==> src/rtl/mem_access_unit_pkg.sv <==
`default_nettype none
// ---- mem_access_unit_pkg : shared widths, size codes and FSM states --------
// ---- Rev 1.0 ---------------------------------------------------------------
package mem_access_unit_pkg;

    localparam int DATA_W = 32;

    localparam logic [1:0] SZ_BYTE = 2'b00;
    localparam logic [1:0] SZ_HALF = 2'b01;
    localparam logic [1:0] SZ_WORD = 2'b10;

    typedef enum logic [1:0] {
        S_IDLE = 2'd0,
        S_WAIT = 2'd1,
        S_DONE = 2'd2
    } state_t;

endpackage
`default_nettype wire

==> src/rtl/mem_access_unit_if.sv <==
`default_nettype none
// ---- mem_access_unit_if : control-side and memory-side bus ---------------
// ---- Rev 1.0 ---------------------------------------------------------------
interface mem_access_unit_if #(
    parameter int ADDR_W = 8
);
    import mem_access_unit_pkg::*;

    logic              req;
    logic              rw;
    logic [1:0]        size;
    logic              sign_ext;
    logic [ADDR_W-1:0] addr_in;
    logic [DATA_W-1:0] wdata;
    logic              busy;
    logic              done;
    logic              err;
    logic [DATA_W-1:0] rdata;
    logic              MFA;
    logic              MFC;
    logic              READ_WRITE;
    logic [1:0]        MEMSIZE;
    logic [ADDR_W-1:0] MEMADD;
    logic [DATA_W-1:0] MEMDOUT;
    logic [DATA_W-1:0] MEMDIN;

    // master = control unit plus memory model, slave = the access unit
    modport master (
        output req, rw, size, sign_ext, addr_in, wdata, MFC, MEMDIN,
        input  busy, done, err, rdata, MFA, READ_WRITE, MEMSIZE, MEMADD, MEMDOUT
    );

    modport slave (
        input  req, rw, size, sign_ext, addr_in, wdata, MFC, MEMDIN,
        output busy, done, err, rdata, MFA, READ_WRITE, MEMSIZE, MEMADD, MEMDOUT
    );

endinterface
`default_nettype wire

==> src/rtl/mem_lane_steer.sv <==
`default_nettype none
// ---- mem_lane_steer : read lane extraction/extension, write replication ---
// ---- Rev 1.0 ---------------------------------------------------------------
module mem_lane_steer
    import mem_access_unit_pkg::*;
(
    input  wire logic [1:0]        addr_lo_i,
    input  wire logic [1:0]        size_i,
    input  wire logic              sign_ext_i,
    input  wire logic [DATA_W-1:0] memdin_i,
    input  wire logic [DATA_W-1:0] wdata_i,
    output logic      [DATA_W-1:0] rdata_o,
    output logic      [DATA_W-1:0] wdata_o,
    output logic                   misalign_o
);

    logic [7:0]  w_byte;
    logic [15:0] w_half;

    assign w_byte = memdin_i[{addr_lo_i, 3'b000} +: 8];
    assign w_half = memdin_i[{addr_lo_i[1], 4'b0000} +: 16];

    always_comb begin
        rdata_o    = memdin_i;
        wdata_o    = wdata_i;
        misalign_o = 1'b0;
        case (size_i)
            SZ_BYTE: begin
                rdata_o = {{24{sign_ext_i & w_byte[7]}}, w_byte};
                wdata_o = {4{wdata_i[7:0]}};
            end
            SZ_HALF: begin
                rdata_o    = {{16{sign_ext_i & w_half[15]}}, w_half};
                wdata_o    = {2{wdata_i[15:0]}};
                misalign_o = addr_lo_i[0];
            end
            SZ_WORD: misalign_o = |addr_lo_i;
            // reserved size code is rejected like a misaligned access
            default: misalign_o = 1'b1;
        endcase
    end

endmodule
`default_nettype wire

==> src/rtl/mem_access_unit.sv <==
`default_nettype none
// ---- mem_access_unit : MAR/MBR memory path with MFA/MFC handshake ---------
// ---- Rev 1.0. Define MEM_ACCESS_TIMEOUT_EN for a WAIT-state timeout -------
module mem_access_unit
    import mem_access_unit_pkg::*;
#(
    parameter int ADDR_W      = 8,
    parameter int TIMEOUT_CYC = 15
) (
    input wire logic        Clk,
    input wire logic        Reset,
    mem_access_unit_if.slave bus
);

    if (ADDR_W < 2 || TIMEOUT_CYC < 1) begin : g_param_check
        $error("mem_access_unit: ADDR_W must be >= 2 and TIMEOUT_CYC >= 1");
    end

    state_t            state_q;
    logic [ADDR_W-1:0] mar_q;
    logic              rw_q;
    logic [1:0]        size_q;
    logic              sext_q;
    logic [DATA_W-1:0] mbr_q;
    logic [DATA_W-1:0] rdata_q;
    logic              mfa_q;
    logic              busy_q;
    logic              done_q;
    logic              err_q;

    logic [1:0]        w_addr_lo;
    logic [1:0]        w_size;
    logic              w_sext;
    logic [DATA_W-1:0] w_rdata_ext;
    logic [DATA_W-1:0] w_wdata_rep;
    logic              w_misalign;

    // In IDLE the steer checks the incoming request; afterwards it decodes reads from the latched MAR.
    assign w_addr_lo = (state_q == S_IDLE) ? bus.addr_in[1:0] : mar_q[1:0];
    assign w_size    = (state_q == S_IDLE) ? bus.size         : size_q;
    assign w_sext    = (state_q == S_IDLE) ? bus.sign_ext     : sext_q;

    mem_lane_steer u_steer (
        .addr_lo_i  (w_addr_lo),
        .size_i     (w_size),
        .sign_ext_i (w_sext),
        .memdin_i   (bus.MEMDIN),
        .wdata_i    (bus.wdata),
        .rdata_o    (w_rdata_ext),
        .wdata_o    (w_wdata_rep),
        .misalign_o (w_misalign)
    );

`ifdef MEM_ACCESS_TIMEOUT_EN
    localparam int               CNT_W  = $clog2(TIMEOUT_CYC + 1);
    localparam logic [CNT_W-1:0] C_LAST = CNT_W'(TIMEOUT_CYC - 1);
    logic [CNT_W-1:0] cnt_q;
`endif

    always_ff @(posedge Clk or posedge Reset) begin
        if (Reset) begin
            state_q <= S_IDLE;
            mar_q   <= '0;
            rw_q    <= 1'b1;
            size_q  <= 2'b00;
            sext_q  <= 1'b0;
            mbr_q   <= '0;
            rdata_q <= '0;
            mfa_q   <= 1'b0;
            busy_q  <= 1'b0;
            done_q  <= 1'b0;
            err_q   <= 1'b0;
`ifdef MEM_ACCESS_TIMEOUT_EN
            cnt_q   <= '0;
`endif
        end else begin
            done_q <= 1'b0;
            err_q  <= 1'b0;
            case (state_q)
                S_IDLE: begin
                    if (bus.req) begin
                        mar_q  <= bus.addr_in;
                        rw_q   <= bus.rw;
                        size_q <= bus.size;
                        sext_q <= bus.sign_ext;
                        mbr_q  <= w_wdata_rep;
                        if (w_misalign) begin
                            state_q <= S_DONE;
                            done_q  <= 1'b1;
                            err_q   <= 1'b1;
                        end else begin
                            state_q <= S_WAIT;
                            mfa_q   <= 1'b1;
                            busy_q  <= 1'b1;
`ifdef MEM_ACCESS_TIMEOUT_EN
                            cnt_q   <= '0;
`endif
                        end
                    end
                end
                S_WAIT: begin
                    if (bus.MFC) begin
                        if (rw_q) begin
                            rdata_q <= w_rdata_ext;
                        end
                        state_q <= S_DONE;
                        mfa_q   <= 1'b0;
                        busy_q  <= 1'b0;
                        done_q  <= 1'b1;
`ifdef MEM_ACCESS_TIMEOUT_EN
                    end else if (cnt_q == C_LAST) begin
                        state_q <= S_DONE;
                        mfa_q   <= 1'b0;
                        busy_q  <= 1'b0;
                        done_q  <= 1'b1;
                        err_q   <= 1'b1;
                    end else begin
                        cnt_q <= cnt_q + CNT_W'(1);
`endif
                    end
                end
                S_DONE:  state_q <= S_IDLE;
                default: state_q <= S_IDLE;
            endcase
        end
    end

    assign bus.busy       = busy_q;
    assign bus.done       = done_q;
    assign bus.err        = err_q;
    assign bus.rdata      = rdata_q;
    assign bus.MFA        = mfa_q;
    assign bus.READ_WRITE = rw_q;
    assign bus.MEMSIZE    = size_q;
    assign bus.MEMADD     = mar_q;
    assign bus.MEMDOUT    = mbr_q;

endmodule
`default_nettype wire

==> src/flat_wrapper.sv <==
// flat-port wrapper written by rule: the top's interface ports become plain ports
module mem_access_unit_flat import mem_access_unit_pkg::*;
#(
    parameter int ADDR_W      = 8,
    parameter int TIMEOUT_CYC = 15
)
  (Clk, Reset, bus_req, bus_rw, bus_size, bus_sign_ext, bus_addr_in, bus_wdata, bus_MFC, bus_MEMDIN, bus_busy, bus_done, bus_err, bus_rdata, bus_MFA, bus_READ_WRITE, bus_MEMSIZE, bus_MEMADD, bus_MEMDOUT);
  mem_access_unit_if #(.ADDR_W(ADDR_W)) bus_i ();
  input wire logic Clk;
  input wire logic Reset;
  input wire logic [$bits(bus_i.req)-1:0] bus_req;
  input wire logic [$bits(bus_i.rw)-1:0] bus_rw;
  input wire logic [$bits(bus_i.size)-1:0] bus_size;
  input wire logic [$bits(bus_i.sign_ext)-1:0] bus_sign_ext;
  input wire logic [$bits(bus_i.addr_in)-1:0] bus_addr_in;
  input wire logic [$bits(bus_i.wdata)-1:0] bus_wdata;
  input wire logic [$bits(bus_i.MFC)-1:0] bus_MFC;
  input wire logic [$bits(bus_i.MEMDIN)-1:0] bus_MEMDIN;
  output wire logic [$bits(bus_i.busy)-1:0] bus_busy;
  output wire logic [$bits(bus_i.done)-1:0] bus_done;
  output wire logic [$bits(bus_i.err)-1:0] bus_err;
  output wire logic [$bits(bus_i.rdata)-1:0] bus_rdata;
  output wire logic [$bits(bus_i.MFA)-1:0] bus_MFA;
  output wire logic [$bits(bus_i.READ_WRITE)-1:0] bus_READ_WRITE;
  output wire logic [$bits(bus_i.MEMSIZE)-1:0] bus_MEMSIZE;
  output wire logic [$bits(bus_i.MEMADD)-1:0] bus_MEMADD;
  output wire logic [$bits(bus_i.MEMDOUT)-1:0] bus_MEMDOUT;
  assign bus_i.req = bus_req;
  assign bus_i.rw = bus_rw;
  assign bus_i.size = bus_size;
  assign bus_i.sign_ext = bus_sign_ext;
  assign bus_i.addr_in = bus_addr_in;
  assign bus_i.wdata = bus_wdata;
  assign bus_i.MFC = bus_MFC;
  assign bus_i.MEMDIN = bus_MEMDIN;
  assign bus_busy = bus_i.busy;
  assign bus_done = bus_i.done;
  assign bus_err = bus_i.err;
  assign bus_rdata = bus_i.rdata;
  assign bus_MFA = bus_i.MFA;
  assign bus_READ_WRITE = bus_i.READ_WRITE;
  assign bus_MEMSIZE = bus_i.MEMSIZE;
  assign bus_MEMADD = bus_i.MEMADD;
  assign bus_MEMDOUT = bus_i.MEMDOUT;
  mem_access_unit #(.ADDR_W(ADDR_W), .TIMEOUT_CYC(TIMEOUT_CYC)) u_core (.Clk(Clk), .Reset(Reset), .bus(bus_i));
endmodule
==> config.mk <==
export PLATFORM = ihp-sg13g2
export DESIGN_NAME = mem_access_unit_flat
export DESIGN_NICKNAME = d
export VERILOG_FILES = /design/src/rtl/mem_access_unit_pkg.sv /design/src/rtl/mem_access_unit_if.sv /design/src/rtl/mem_lane_steer.sv /design/src/rtl/mem_access_unit.sv /design/src/flat_wrapper.sv
export SDC_FILE = /design/constraint.sdc
export NUM_CORES = 1
export LEC_CHECK = 0
export BUFFER_PORTS_ARGS = -buffer_cell sg13g2_buf_2
export CAP_MARGIN = 0
export CORE_ASPECT_RATIO = 1.25
export CORE_MARGIN = 24
export CORE_UTILIZATION = 51
export CTS_CLUSTER_DIAMETER = 40
export DETAILED_ROUTE_END_ITERATION = 10
export GPL_TIMING_DRIVEN = 0
export PLACE_DENSITY = 0.83
export SYNTH_ARGS = -nofsm -noshare
export SYNTH_HDL_FRONTEND = slang
export SYNTH_SLANG_ARGS = --single-unit
==> constraint.sdc <==
create_clock -name Clk -period 2.5 [get_ports Clk]
set_clock_uncertainty 0.05 [all_clocks]
set_input_delay 0.25 -clock Clk [delete_from_list [all_inputs] [get_ports Clk]]
set_output_delay 0.25 -clock Clk [all_outputs]
set_load 0.05 [all_outputs]
# Word-level counts from Yosys, hierarchy flattened
# Cells that the tools add are included.
totals:
  register_bits: 81
  inputBits: 80
  output_inout_bits: 79
  elab_cells: 47
op_classes:
  eq_ne: 6
  shift: 2
  mux: 19
  bitwise_logic: 2
  n_reduce_logical: 8
op_table:
  columns: ["operator", "n"]
  rows:
  - ["$pmux W32 S2", 2]
  - ["$shiftx A32 B6 Y16", 1]
  - ["$shiftx A32 B6 Y8", 1]
  - ["$mux W2", 5]
  - ["$mux W1", 8]
  - ["$ne A2 B2 Y1 const B", 3]
  - ["$eq A2 B1 Y1 const B", 2]
  - ["$logic_not A2 Y1", 2]
  - ["$pmux W1 S2", 2]
  - ["$pmux W2 S2", 1]
  - ["$reduce_and A2 Y1", 2]
  - ["$reduce_and A4 Y1", 1]
  - ["$pmux W1 S3", 1]
  - ["$reduce_and A3 Y1", 1]
  - ["$and A1 B1 Y1", 2]
  - ["$eq A2 B2 Y1 const B", 1]
  - ["$reduce_bool A2 Y1", 1]
  - ["$reduce_or A2 Y1", 1]

# Logic depth before layout (Yosys ltp)
# Gate-level depths: netlist of run 1.
depth:
  depth_word: 7
  mapped_depth: 9
  depth_no_buf: 6

# Modules after synthesis
# From an unflattened synthesis of run 1, not the netlist that was laid out.
hier_totals:
  hier_cells: 379
  hier_area_um2: 7781.3
modules_own_cells:
  columns: ["mod", "n_inst", "cells_each", "area_each_um2", "seq_area_each_um2"]
  rows:
  - ["mem_access_unit", 1, 192, 5902.2, 3968.1]
  - ["mem_lane_steer", 1, 187, 1879.1, 0.0]

# Worst setup path after synthesis of run 1
# No wires, ideal clock.
synth_timing:
  path_kind: "register to register"
  start: "register u_core.state_q[0]"
  end: "register u_core.rdata_q[16], in the netlist u_core.bus.rdata[16]"
  setup_ns: 0.128
  arrival_ns: 1.183
  path_slack_ns: 1.139
  path_stages_with_launch: 10
  path_buffers: 3
  synth_period_minus_slack_ns: 1.361
  cell_sequence: "dfrbpq_1 buf_8 nor2_2 mux2_2 mux4_1 and2_1 o21ai_1 buf_4 buf_8 a22oi_1"
synth_via:
  elab_chain_len: 5
  elab_cells_between_ends: 13
synth_lines:
  columns: ["item", "line_no", "rtl"]
  rows:
  - ["start, declared", "mem_access_unit.sv:19", "state_t state_q;"]
  - ["start signal, assigned", "mem_access_unit.sv:62", "state_q <= S_IDLE;"]
  - ["start signal, assigned", "mem_access_unit.sv:88", "state_q <= S_DONE;"]
  - ["start signal, assigned", "mem_access_unit.sv:92", "state_q <= S_WAIT;"]
  - ["$logic_not A2 Y1", "mem_access_unit.sv:39, mem_access_unit.sv:40, mem_access_unit.sv:41", null]
  - ["$mux W2", "mem_access_unit.sv:39", "assign w_addr_lo = (state_q == S_IDLE) ? bus.addr_in[1:0] : mar_q[1:0];"]
  - ["$shiftx A32 B6 Y16 or $shiftx A32 B6 Y8 (tied branches)", "mem_lane_steer.sv:21, mem_lane_steer.sv:20", null]
  - ["$and A1 B1 Y1 (on tied branches)", "mem_lane_steer.sv:33, mem_lane_steer.sv:29", null]
  - ["$pmux W32 S2", "mem_lane_steer.sv:27", "case (size_i)"]
  - ["end signal, assigned", "mem_access_unit.sv:104", "rdata_q <= w_rdata_ext;"]
  - ["end, declared", "mem_access_unit.sv:25", "logic [DATA_W-1:0] rdata_q;"]
# Several ways; a longest one is shown, not always the timed one.
# A chain may end at the register's enable or synchronous reset.

# Worst setup path after layout of run 1
layout_timing:
  start: "register u_core.state_q[0]"
  end: "register u_core.rdata_q[2], in the netlist u_core.bus.rdata[2]"
layout_via:
  elab_chain_len: 4
  elab_cells_between_ends: 10
layout_lines:
  columns: ["item", "line_no", "rtl"]
  rows:
  - ["$logic_not A2 Y1", "mem_access_unit.sv:39, mem_access_unit.sv:40", null]
  - ["$mux W2 (on tied branches)", "mem_access_unit.sv:39, mem_access_unit.sv:40", null]
  - ["$shiftx A32 B6 Y16, or another cell as far along", "mem_lane_steer.sv:21", "assign w_half = memdin_i[{addr_lo_i[1], 4'b0000} +: 16];"]
  - ["$pmux W32 S2", "mem_lane_steer.sv:27", null]
# Several ways; a longest one is shown, not always the timed one.

==> results of run 1 <==
[cells in the mapped netlist, types with 5 or more instances]
library cell / n / area [sq um]
inv_1: 33 / 180
buf_1: 18 / 131
and2_1: 10 / 90.7
and3_1: 5 / 63.5
a22oi_1: 36 / 391
a21oi_1: 32 / 290
o21ai_1: 29 / 263
nand2_1: 28 / 203
dfrbpq_1: 81 / 3970
a221oi_1: 13 / 189
nor2_1: 13 / 94.3
mux2_1: 49 / 889
[logic make-up after synthesis]
group / count (synthesis) / share of synthesized area
compound gates: 113 / 0.165
buf+inv: 59 / 0.0607
flops: 81 / 0.558
mux: 51 / 0.133
simple gates: 70 / 0.0829
[critical path, delay by kind of cell, from the launching register on]
kind            cells  cell delay [ns]
mux                 2             0.35
compound gates      3             0.55
simple gates        1             0.18
buf+inv             4             0.51
flops               1             0.19
[registers in the layout, summed over array words and instances, names as in the netlist]
register,count
u_core.bus.done,1
u_core.bus.rdata,32
u_core.bus.MEMADD,8
u_core.bus.MEMSIZE,2
u_core.bus.err,1
u_core.state_q,2
u_core.bus.MFA,1
u_core.sext_q,1
u_core.bus.MEMDOUT,32
u_core.bus.READ_WRITE,1
[final cells by class]
cell class / instances / area, sq um
sequential: 81 / 3970
clock buffer: 17 / 392
multi-input combinational: 234 / 2710
inverter: 33 / 180
fill: 625 / 4260
buffer: 26 / 252
clock inverter: 15 / 81.6
timing repair buffer: 197 / 1730
[per-stage QoR]
step | cells | hold WS [ns]
4_1_cts | 602 | 0.00724
3_3_place_gp | 532 | 0.221
5_1_grt | 603 | 0.0375
3_5_place_dp | 570 | 0.225
6_report | 603 | 0.0589
2_1_floorplan | 374 | 0.223
[metal layers]
metal	global-route usage	vias to the layer above
Metal4	0.00564	2
Metal1	-	1851
Metal5	0	-
Metal3	0.148	156
Metal2	0.244	1714
[where the power goes]
part | internal (W) | total, W | switching (W)
clock network | 0.000500 | 0.000858 | 0.000358
logic | 0.00109 | 0.00314 | 0.00205
registers | 0.00260 | 0.00281 | 0.000215
total | 0.00419 | 0.00681 | 0.00263
[worst max-delay path by stage]
stage | endpoint | slack [ns] | cells after the start
floorplan | u_core.bus.MEMADD[0] | 0.59 | 1
global placement | u_core.bus.MEMSIZE[1] | 0.07 | 2
detailed placement | u_core.bus.rdata[2] | 0.58 | 10
CTS | u_core.bus.rdata[2] | 0.56 | 10
global route | u_core.bus.rdata[2] | 0.41 | 10
finish | u_core.bus.rdata[2] | 0.54 | 10
[timing repair]
action	in CTS	in global routing
hold endpoints to repair	0	1
setup buffers	0	0
hold buffers	0	1
==> results.toml, run 1 <==
[cells_and_area]
fin_nets = 670
utilization = 0.686
layout-drive-gt1-share = 0.308
final_cell_mix = "162 x buf_2, 81 x dfrbpq_1, 56 x buf_1, 49 x mux2_1, 48 x inv_1"
diodes = 0
layout_commonest_cell = "buf_2"
area.growth.synth_to_final_pct = 30.9
final_area_sq_um = 9310

[clock_network]
htreeDepth = 4
cts.sinks = 81
ctsResizeCount = 0
clock_path_buffers = 2
insertion_delay_ns = 0.33
numCtsBuffers = 17
cts.reportedPaths.clkPinSlew_ns = 0.04
cts_tree = "done"
cts_root_buffer = "buf_4"

[worst_setup_path]
r2r_slack_ns = 0.54
cp_max_fo = 8
worstSetupStartpointType = "flop"
crit_path_top_delay_cell = "a21oi_1"
startpoint = "u_core.state_q[0]"
cp-end-kind = "flop"
crit_required_ns = 2.66
crit_chain = "buf_8, buf_1, nor2_2, mux2_2, buf_2, buf_1, a21oi_1, a22oi_1, o21ai_1, mux2_1"
setup.worst_path.class = "reg2reg"
reg2regPathDepth = 10
critPathMaxStageDelay_ns = 0.32
r2r-start = "u_core.state_q[0]"
arrival_ns = 2.12
r2r-end = "u_core.bus.rdata[2]"
path_common_cell = "buf_1"

[sta]
grt_setup_unrepaired = "no"
slew_headroom = 0.862
hold_violations = 0
worst_pin_slew_ns = 0.346
max_freq_mhz = 511
setup_tns_ns = 0
setup_slack_ns = 0.542
drv_fanout = 1
drv_slew = 0
setup_viol = 0
min_period_ns = 1.96
period_share = 0.783

[yosys]
synth_seq_cells = 81
syn-num-nets = 454
syn-cell-area_sq_um = 7110
postSynthCellCount = 374
ys_seq_area_frac = 0.558
synth_flop_cell = "dfrbpq_1"
syn_avg_cell_area_sq_um = 19.0
synth_cell_types = 26
ys_warn_count = 1

[global_routing]
grt_pass1_vias = 3852
grt_pass1_wl_mm = 29.3
grt_start_max_net_pins = 17
antenna_found_initial = 0
grt.overflow.total = 0
grt_usage = 0.0968

[routing]
metal3_length_mm = 8.88
vias = 3723
drt-pass1-iter-count = 4
wirelength_mm = 19.9
drc_errors = 0
top_layer = "Metal5"
dr.first_iter.drc_count = 294
wl_per_cell_microns = 32.9
postRouteAntennaNets = 0
wl_metal2_mm = 9.81
via_per_inst = 6.17
wl_metal4_mm = 1.17

[pwr]
powerDensity_nw_per_um2 = 732
p_leak_nw = 337
ir_worst_vdd_mv = 7.00
total_power_w = 0.00681

[die]
io_pins = 159
die_w_microns = 154
coreArea_sq_um = 13600
row_count = 34
dieArea_sq_um = 27700
start_util = 0.524
nWellTaps = 0
die_y_microns = 180

[placement]
numPortBuffers = 158
dp_slack_ns = 0.580
dpl_cell_area_sq_um = 8820
hpwl_mm = 16.7
gp_congestion = 0.608

[min_path]
hp-class = "in2reg"
worst_hold_path.num_cells = 2
min_from = "bus_addr_in[6]"
hold_end = "u_core.bus.MEMADD[6]"

[run]
drv_cap = 0

[status]
status = "finished with violations"
violations = "max-fanout violations"
Note: power is estimated with default switching activity, not from simulation.
==> inputs of run 2 (changes only) <==
--- a/config.mk
+++ b/config.mk
@@ -5,6 +5,7 @@
 export SDC_FILE = /design/constraint.sdc
 export NUM_CORES = 1
 export LEC_CHECK = 0
+export ABC_AREA = 1
 export BUFFER_PORTS_ARGS = -buffer_cell sg13g2_buf_2
 export CAP_MARGIN = 0
 export CORE_ASPECT_RATIO = 1.25
@@ -13,7 +14,7 @@
 export CTS_CLUSTER_DIAMETER = 40
 export DETAILED_ROUTE_END_ITERATION = 10
 export GPL_TIMING_DRIVEN = 0
-export PLACE_DENSITY = 0.83
+export PLACE_DENSITY = 0.82
 export SYNTH_ARGS = -nofsm -noshare
 export SYNTH_HDL_FRONTEND = slang
 export SYNTH_SLANG_ARGS = --single-unit
==> constraint.sdc (replaced) <==
create_clock -name Clk -period 2.01 [get_ports Clk]
set_clock_uncertainty 0.05 [all_clocks]
set_input_delay 0.201 -clock Clk [delete_from_list [all_inputs] [get_ports Clk]]
set_output_delay 0.201 -clock Clk [all_outputs]
set_load 0.05 [all_outputs]
==> run 2 against run 1 <==
- synthesized cell count grew 23%
- cell count increased by 18%
- via count increased by 17%
- total power grew 24%
- the run still ends with max-fanout violations unresolved
- non-clock buffer count rose by 23
- fmax increased by 5.0%
- highest routed layer unchanged
- critical path type unchanged
- register-to-register slack worse by 0.40 ns
- global-route usage increased by 0.81 points
- combinational power increased by 23%
==> results.toml, run 2 <==
[global_routing]
antenna_found_initial = 0
grt_start_max_net_pins = 17
grt.overflow.total = 0
grt_usage = 0.105
grt_pass1_vias = 4257
grt_pass1_wl_mm = 32.0

[cells_and_area]
layout_commonest_cell = "buf_2"
diodes = 0
area.growth.synth_to_final_pct = 35.0
stdcell_count = 713
fin_nets = 780
layout-drive-gt1-share = 0.285
final_cell_mix = "162 x buf_2, 81 x nand2_1, 81 x dfrbpq_1, 66 x inv_1, 62 x buf_1"

[worst_setup_path]
crit_required_ns = 2.17
arrival_ns = 2.02
crit_chain = "nor2_2, buf_8, buf_2, nor2b_1, nor2_2, nand2_2, buf_4, nor2_2, buf_4, nand2_2, nand3_1, nand2_2, buf_8, buf_2, a21oi_2"
crit_path_top_delay_cell = "dfrbpq_1"
critPathBufInv = 6
r2r_slack_ns = 0.15
setup.worst_path.class = "reg2reg"
cp-end-kind = "flop"
cp_max_fo = 8
worstSetupStartpointType = "flop"
critPathMaxStageDelay_ns = 0.20
crit_family = "buffers and inverters"

[pwr]
seqPwrFrac = 0.416
pwr-share-clk = 0.128
power.internal_w = 0.00499
pwr-share-comb = 0.456
ir_worst_vdd_mv = 9.74
p_leak_nw = 311
swShare = 0.410
powerDensity_nw_per_um2 = 862
netSwitchingPower_w = 0.00346

[yosys]
synth_area_leader_cell = "dfrbpq_1"
netlist.area_leader.share = 0.547
synth_cell_types = 20
synth.area.top_cells = "dfrbpq_1 55%, nand2_1 8.1%, a21oi_1 7.4%"
synth_seq_cells = 81
ys_warn_count = 1
postSynthCellCount = 461
syn_avg_cell_area_sq_um = 15.7
syn-cell-area_sq_um = 7260
ys_seq_area_frac = 0.547
synth_flop_cell = "dfrbpq_1"
syn-num-nets = 541
synthTopCellsByCount = "81 x dfrbpq_1, 81 x nand2_1, 59 x a21oi_1, 51 x inv_1, 51 x nor2_1"

[sta]
hold_violations = 0
period_share = 0.928
min_period_ns = 1.86
drv_slew = 0
setup_viol = 0
hold_slack_ns = 0.0176
drv_fanout = 1
max_freq_mhz = 536
grt_setup_unrepaired = "no"
worst_pin_slew_ns = 0.383
slew_headroom = 0.847

[clock_network]
cts_root_buffer = "buf_4"
insertion_delay_ns = 0.33
cts_tree = "done"
cts.sinks = 81
htreeDepth = 4
clock_path_buffers = 2
cts.reportedPaths.clkPinSlew_ns = 0.04
numCtsBuffers = 17

[status]
violations = "max-fanout violations"
status = "finished with violations"

[run]
drv_cap = 0

[routing]
wirelength_mm = 22.8
wl_per_cell_microns = 31.9
dr.first_iter.drc_count = 351
drc_errors = 0
postRouteAntennaNets = 0
drt-pass1-iter-count = 5
vias = 4352
via_per_inst = 6.10

[die]
die_w_microns = 155
io_pins = 159
die_y_microns = 181
nWellTaps = 0
dieArea_sq_um = 28100
row_count = 34
start_util = 0.530
coreArea_sq_um = 13700

[placement]
gp_congestion = 0.591
numPortBuffers = 158
placed_cells = 660
hpwl_mm = 17.4

[min_path]
hp-class = "in2reg"
==> run 2: stage by stage <==
step	worst slack [ns]	area, sq um	utilization	setup TNS [ns]	total power (W)
6_report	0.146	9800	0.715	0	0.00845
3_5_place_dp	-0.162	8990	0.656	-1.23	0.00724
3_3_place_gp	-0.393	8690	0.635	-30.39	0.00702
5_1_grt	0.0241	9800	0.715	0	0.00884
4_1_cts	0.0432	9710	0.709	0	0.00834
2_1_floorplan	0.147	7260	-	0	0.00597
==> run 2: logic make-up after synthesis <==
group                  share of synthesized area
and+or+nand+nor                            0.163
AOI/OAI and AO/OA                          0.186
buffers and inverters                     0.0690
DFF                                        0.547
muxes                                     0.0350
==> run 2: worst paths after layout <==
| path | startpoint | end | depth (start not counted) |
|---|---|---|---|
| hold reg to reg | u_core.bus.MEMDOUT[29] | u_core.bus.MEMDOUT[29] | 2 |
| hold / removal | bus_size[0] | u_core.bus.MEMSIZE[0] | 3 |
| setup reg to reg | u_core.state_q[1] | u_core.bus.rdata[23] | 15 |
| min in group asynchronous | Reset | u_core.bus.rdata[6] | 4 |
| setup / recovery | u_core.state_q[1] | u_core.bus.rdata[23] | 15 |
| max in group asynchronous | Reset | u_core.bus.MEMDOUT[20] | 6 |
==> run 2: worst min-delay path, stage by stage <==
cell,delay (ns)
buf_2,0.06
inv_1,0.04
o21ai_1,0.06
==> run 2: power groups by stage <==
stage	registers [W]	logic, W	clock network [W]
after floorplan	0.00468	0.00128	0
after global placement	0.00350	0.00352	0
after detailed placement	0.00350	0.00374	0
after CTS	0.00349	0.00377	0.00108
after global routing	0.00357	0.00411	0.00116
final	0.00351	0.00385	0.00108
==> run 2: routing by layer <==
| metal | wire (microns) | up-vias | share of wire | track usage |
|---|---|---|---|---|
| Metal1 | - | 2088 | - | - |
| Metal2 | 11200 | 2034 | 0.49 | 0.260 |
| Metal3 | 10100 | 226 | 0.45 | 0.167 |
| Metal4 | 1410 | 4 | 0.062 | 0.00144 |
| Metal5 | 38 | - | 0.0017 | 0 |
==> run 2: layout make-up <==
type / count / area [sq um]
Inverter: 51 / 278
Multi-Input combinational cell: 303 / 2790
Clock inverter: 15 / 81.6
Timing Repair Buffer: 220 / 2070
Buffer: 26 / 223
Sequential cell: 81 / 3970
Clock buffer: 17 / 392
Fill cell: 647 / 3900
==> run 2: what timing repair did <==
item | CTS | global route
setup buffers | 0 | 3
resized for setup | 4 | 3
hold endpoints to repair | 15 | 3
pin swaps | 0 | 0
hold buffers | 15 | 3
setup endpoints to repair | 8 | 8
==> inputs of run 3 (changes only) <==
--- a/config.mk
+++ b/config.mk
@@ -9,7 +9,7 @@
 export BUFFER_PORTS_ARGS = -buffer_cell sg13g2_buf_2
 export CAP_MARGIN = 0
 export CORE_ASPECT_RATIO = 1.25
-export CORE_MARGIN = 24
+export CORE_MARGIN = 35
 export CORE_UTILIZATION = 51
 export CTS_CLUSTER_DIAMETER = 40
 export DETAILED_ROUTE_END_ITERATION = 10
==> constraint.sdc (replaced) <==
create_clock -name Clk -period 2.01 [get_ports Clk]
set_clock_uncertainty 0.05 [all_clocks]
set_input_delay 0.1005 -clock Clk [delete_from_list [all_inputs] [get_ports Clk]]
set_output_delay 0.1005 -clock Clk [all_outputs]
set_load 0.05 [all_outputs]
==> run 3 against run 2 <==
- the run still ends with max-fanout violations unresolved
- combinational power is 5% higher
- sequential power about the same
- utilization increased by 6.1 points
- critical path type unchanged
==> results.toml, run 3 (synthesis gave the netlist of run 2 again) <==
[status]
status = "finished with violations"
violations = "max-fanout violations"

[pwr]
ir_worst_vdd_mv = 19.9
powerDensity_nw_per_um2 = 816
p_leak_nw = 292

[clock_network]
htreeDepth = 4
cts_tree = "done"
cts.reportedPaths.clkPinSlew_ns = 0.04
numCtsBuffers = 17
insertion_delay_ns = 0.33
clock_path_buffers = 2
cts.sinks = 81
cts_root_buffer = "buf_4"

[sta]
worst_pin_slew_ns = 0.435
setup_slack_ns = 0.116
setup_viol = 0
drv_slew = 0
min_period_ns = 1.89
grt_setup_unrepaired = "no"
hold_violations = 0
max_freq_mhz = 528
slew_headroom = 0.827
drv_fanout = 1
period_share = 0.942

[die]
dieArea_sq_um = 35900
die_y_microns = 203
io_pins = 159
nWellTaps = 0
die_w_microns = 177
coreArea_sq_um = 13700
row_count = 34
start_util = 0.530

[worst_setup_path]
worstSetupStartpointType = "flop"
crit_family = "buffers and inverters"
cp-end-kind = "flop"
cp_max_fo = 8
crit_required_ns = 2.18
critPathBufInv = 7
setup.worst_path.class = "reg2reg"
path_common_cell = "buf_1"
crit_path_top_delay_cell = "dlygate4sd3_1"
arrival_ns = 2.06
critPathMaxStageDelay_ns = 0.39
crit_chain = "nor2_2, buf_8, buf_2, nand2_1, buf_1, buf_1, buf_1, buf_1, a22oi_1, dlygate4sd3_1"

[routing]
drc_errors = 0
dr.first_iter.drc_count = 466
drt-pass1-iter-count = 5
top_layer = "Metal5"
wl_metal4_mm = 2.73
wl_metal2_mm = 13.4
vias = 4906
metal3_length_mm = 11.7
wirelength_mm = 27.9
via_per_inst = 6.42
postRouteAntennaNets = 0
wl_per_cell_microns = 36.6

[cells_and_area]
area.growth.synth_to_final_pct = 46.5
stdcell_count = 764
final_area_sq_um = 10600
layout_commonest_cell = "buf_2"
layout-drive-gt1-share = 0.268
utilization = 0.776
fin_nets = 831
final_cell_mix = "165 x buf_2, 81 x nand2_1, 81 x dfrbpq_1, 69 x dlygate4sd3_1, 66 x inv_1"
diodes = 0

[placement]
numPortBuffers = 158
dp_slack_ns = -0.154
hpwl_mm = 19.3
dpl_cell_area_sq_um = 8990
placed_cells = 660
gp_congestion = 0.598

[global_routing]
grt_pass1_wl_mm = 39.3
grt_pass1_vias = 4709
antenna_found_initial = 0
grt_usage = 0.102
grt_start_max_net_pins = 17
grt.overflow.total = 0

[min_path]
hp-class = "in2reg"

[run]
drv_cap = 0
[run 3: cell types whose count changed in the layout (fill, tap and decap cells not counted), sizes merged]
cell	change
dlygate4sd3	+51
[run 3: power breakdown]
part	total, W	internal [W]	switching (W)
logic	0.00404	0.00119	0.00284
registers	0.00354	0.00323	0.000305
clock network	0.00110	0.000623	0.000474
total	0.00867	0.00505	0.00362
[run 3: worst reg2reg max path, delay by kind of cell, from the launching register on]
family	cells	stage delay, ns
and+or+nand+nor	2	0.11
AOI/OAI and AO/OA	1	0.12
DFF	1	0.22
buffers and inverters	7	1.29
[run 3: final cells by class]
type                            instances  area (sq um)
Sequential cell                        81          3970
Fill cell                             520          3070
Timing Repair Buffer                  271          2900
Multi-Input combinational cell        303          2790
Clock buffer                           17           392
Inverter                               51           278
Buffer                                 26           223
Clock inverter                         15          81.6
[run 3: repair_timing]
action | CTS | global route
endpoints found under the setup margin | 8 | 17
hold buffers | 69 | 0
setup buffers | 0 | 3
hold endpoints to repair | 70 | 0
resized for setup | 3 | 5
[run 3: worst paths after layout]
kind,cells past startpoint,to,slack [ns],from
max in group asynchronous,6,u_core.bus.MEMADD[6],0.98,Reset
min in group asynchronous,4,u_core.bus.rdata[6],0.25,Reset
setup / recovery,10,u_core.bus.MEMDOUT[11],0.12,u_core.state_q[1]
hold reg to reg,2,u_core.bus.MEMDOUT[26],0.24,u_core.bus.MEMDOUT[26]
hold / removal,5,u_core.bus.rdata[9],0.04,bus_MEMDIN[9]
setup reg to reg,10,u_core.bus.MEMDOUT[11],0.12,u_core.state_q[1]
[run 3: metrics by stage]
| stage | hold WS, ns | TNS (ns) | total power [W] |
|---|---|---|---|
| floorplan | 0.132 | 0 | 0.00597 |
| global placement | 0.194 | -22.43 | 0.00707 |
| detailed placement | 0.202 | -1.21 | 0.00731 |
| CTS | 0.0216 | 0 | 0.00850 |
| global route | 0.0421 | 0 | 0.00905 |
| finish | 0.0412 | 0 | 0.00867 |
[run 3: metal layers]
| layer | up-vias | GRT usage |
|---|---|---|
| Metal5 | - | 0 |
| Metal4 | 11 | 0.0121 |
| Metal3 | 367 | 0.149 |
| Metal2 | 2327 | 0.259 |
| Metal1 | 2201 | - |
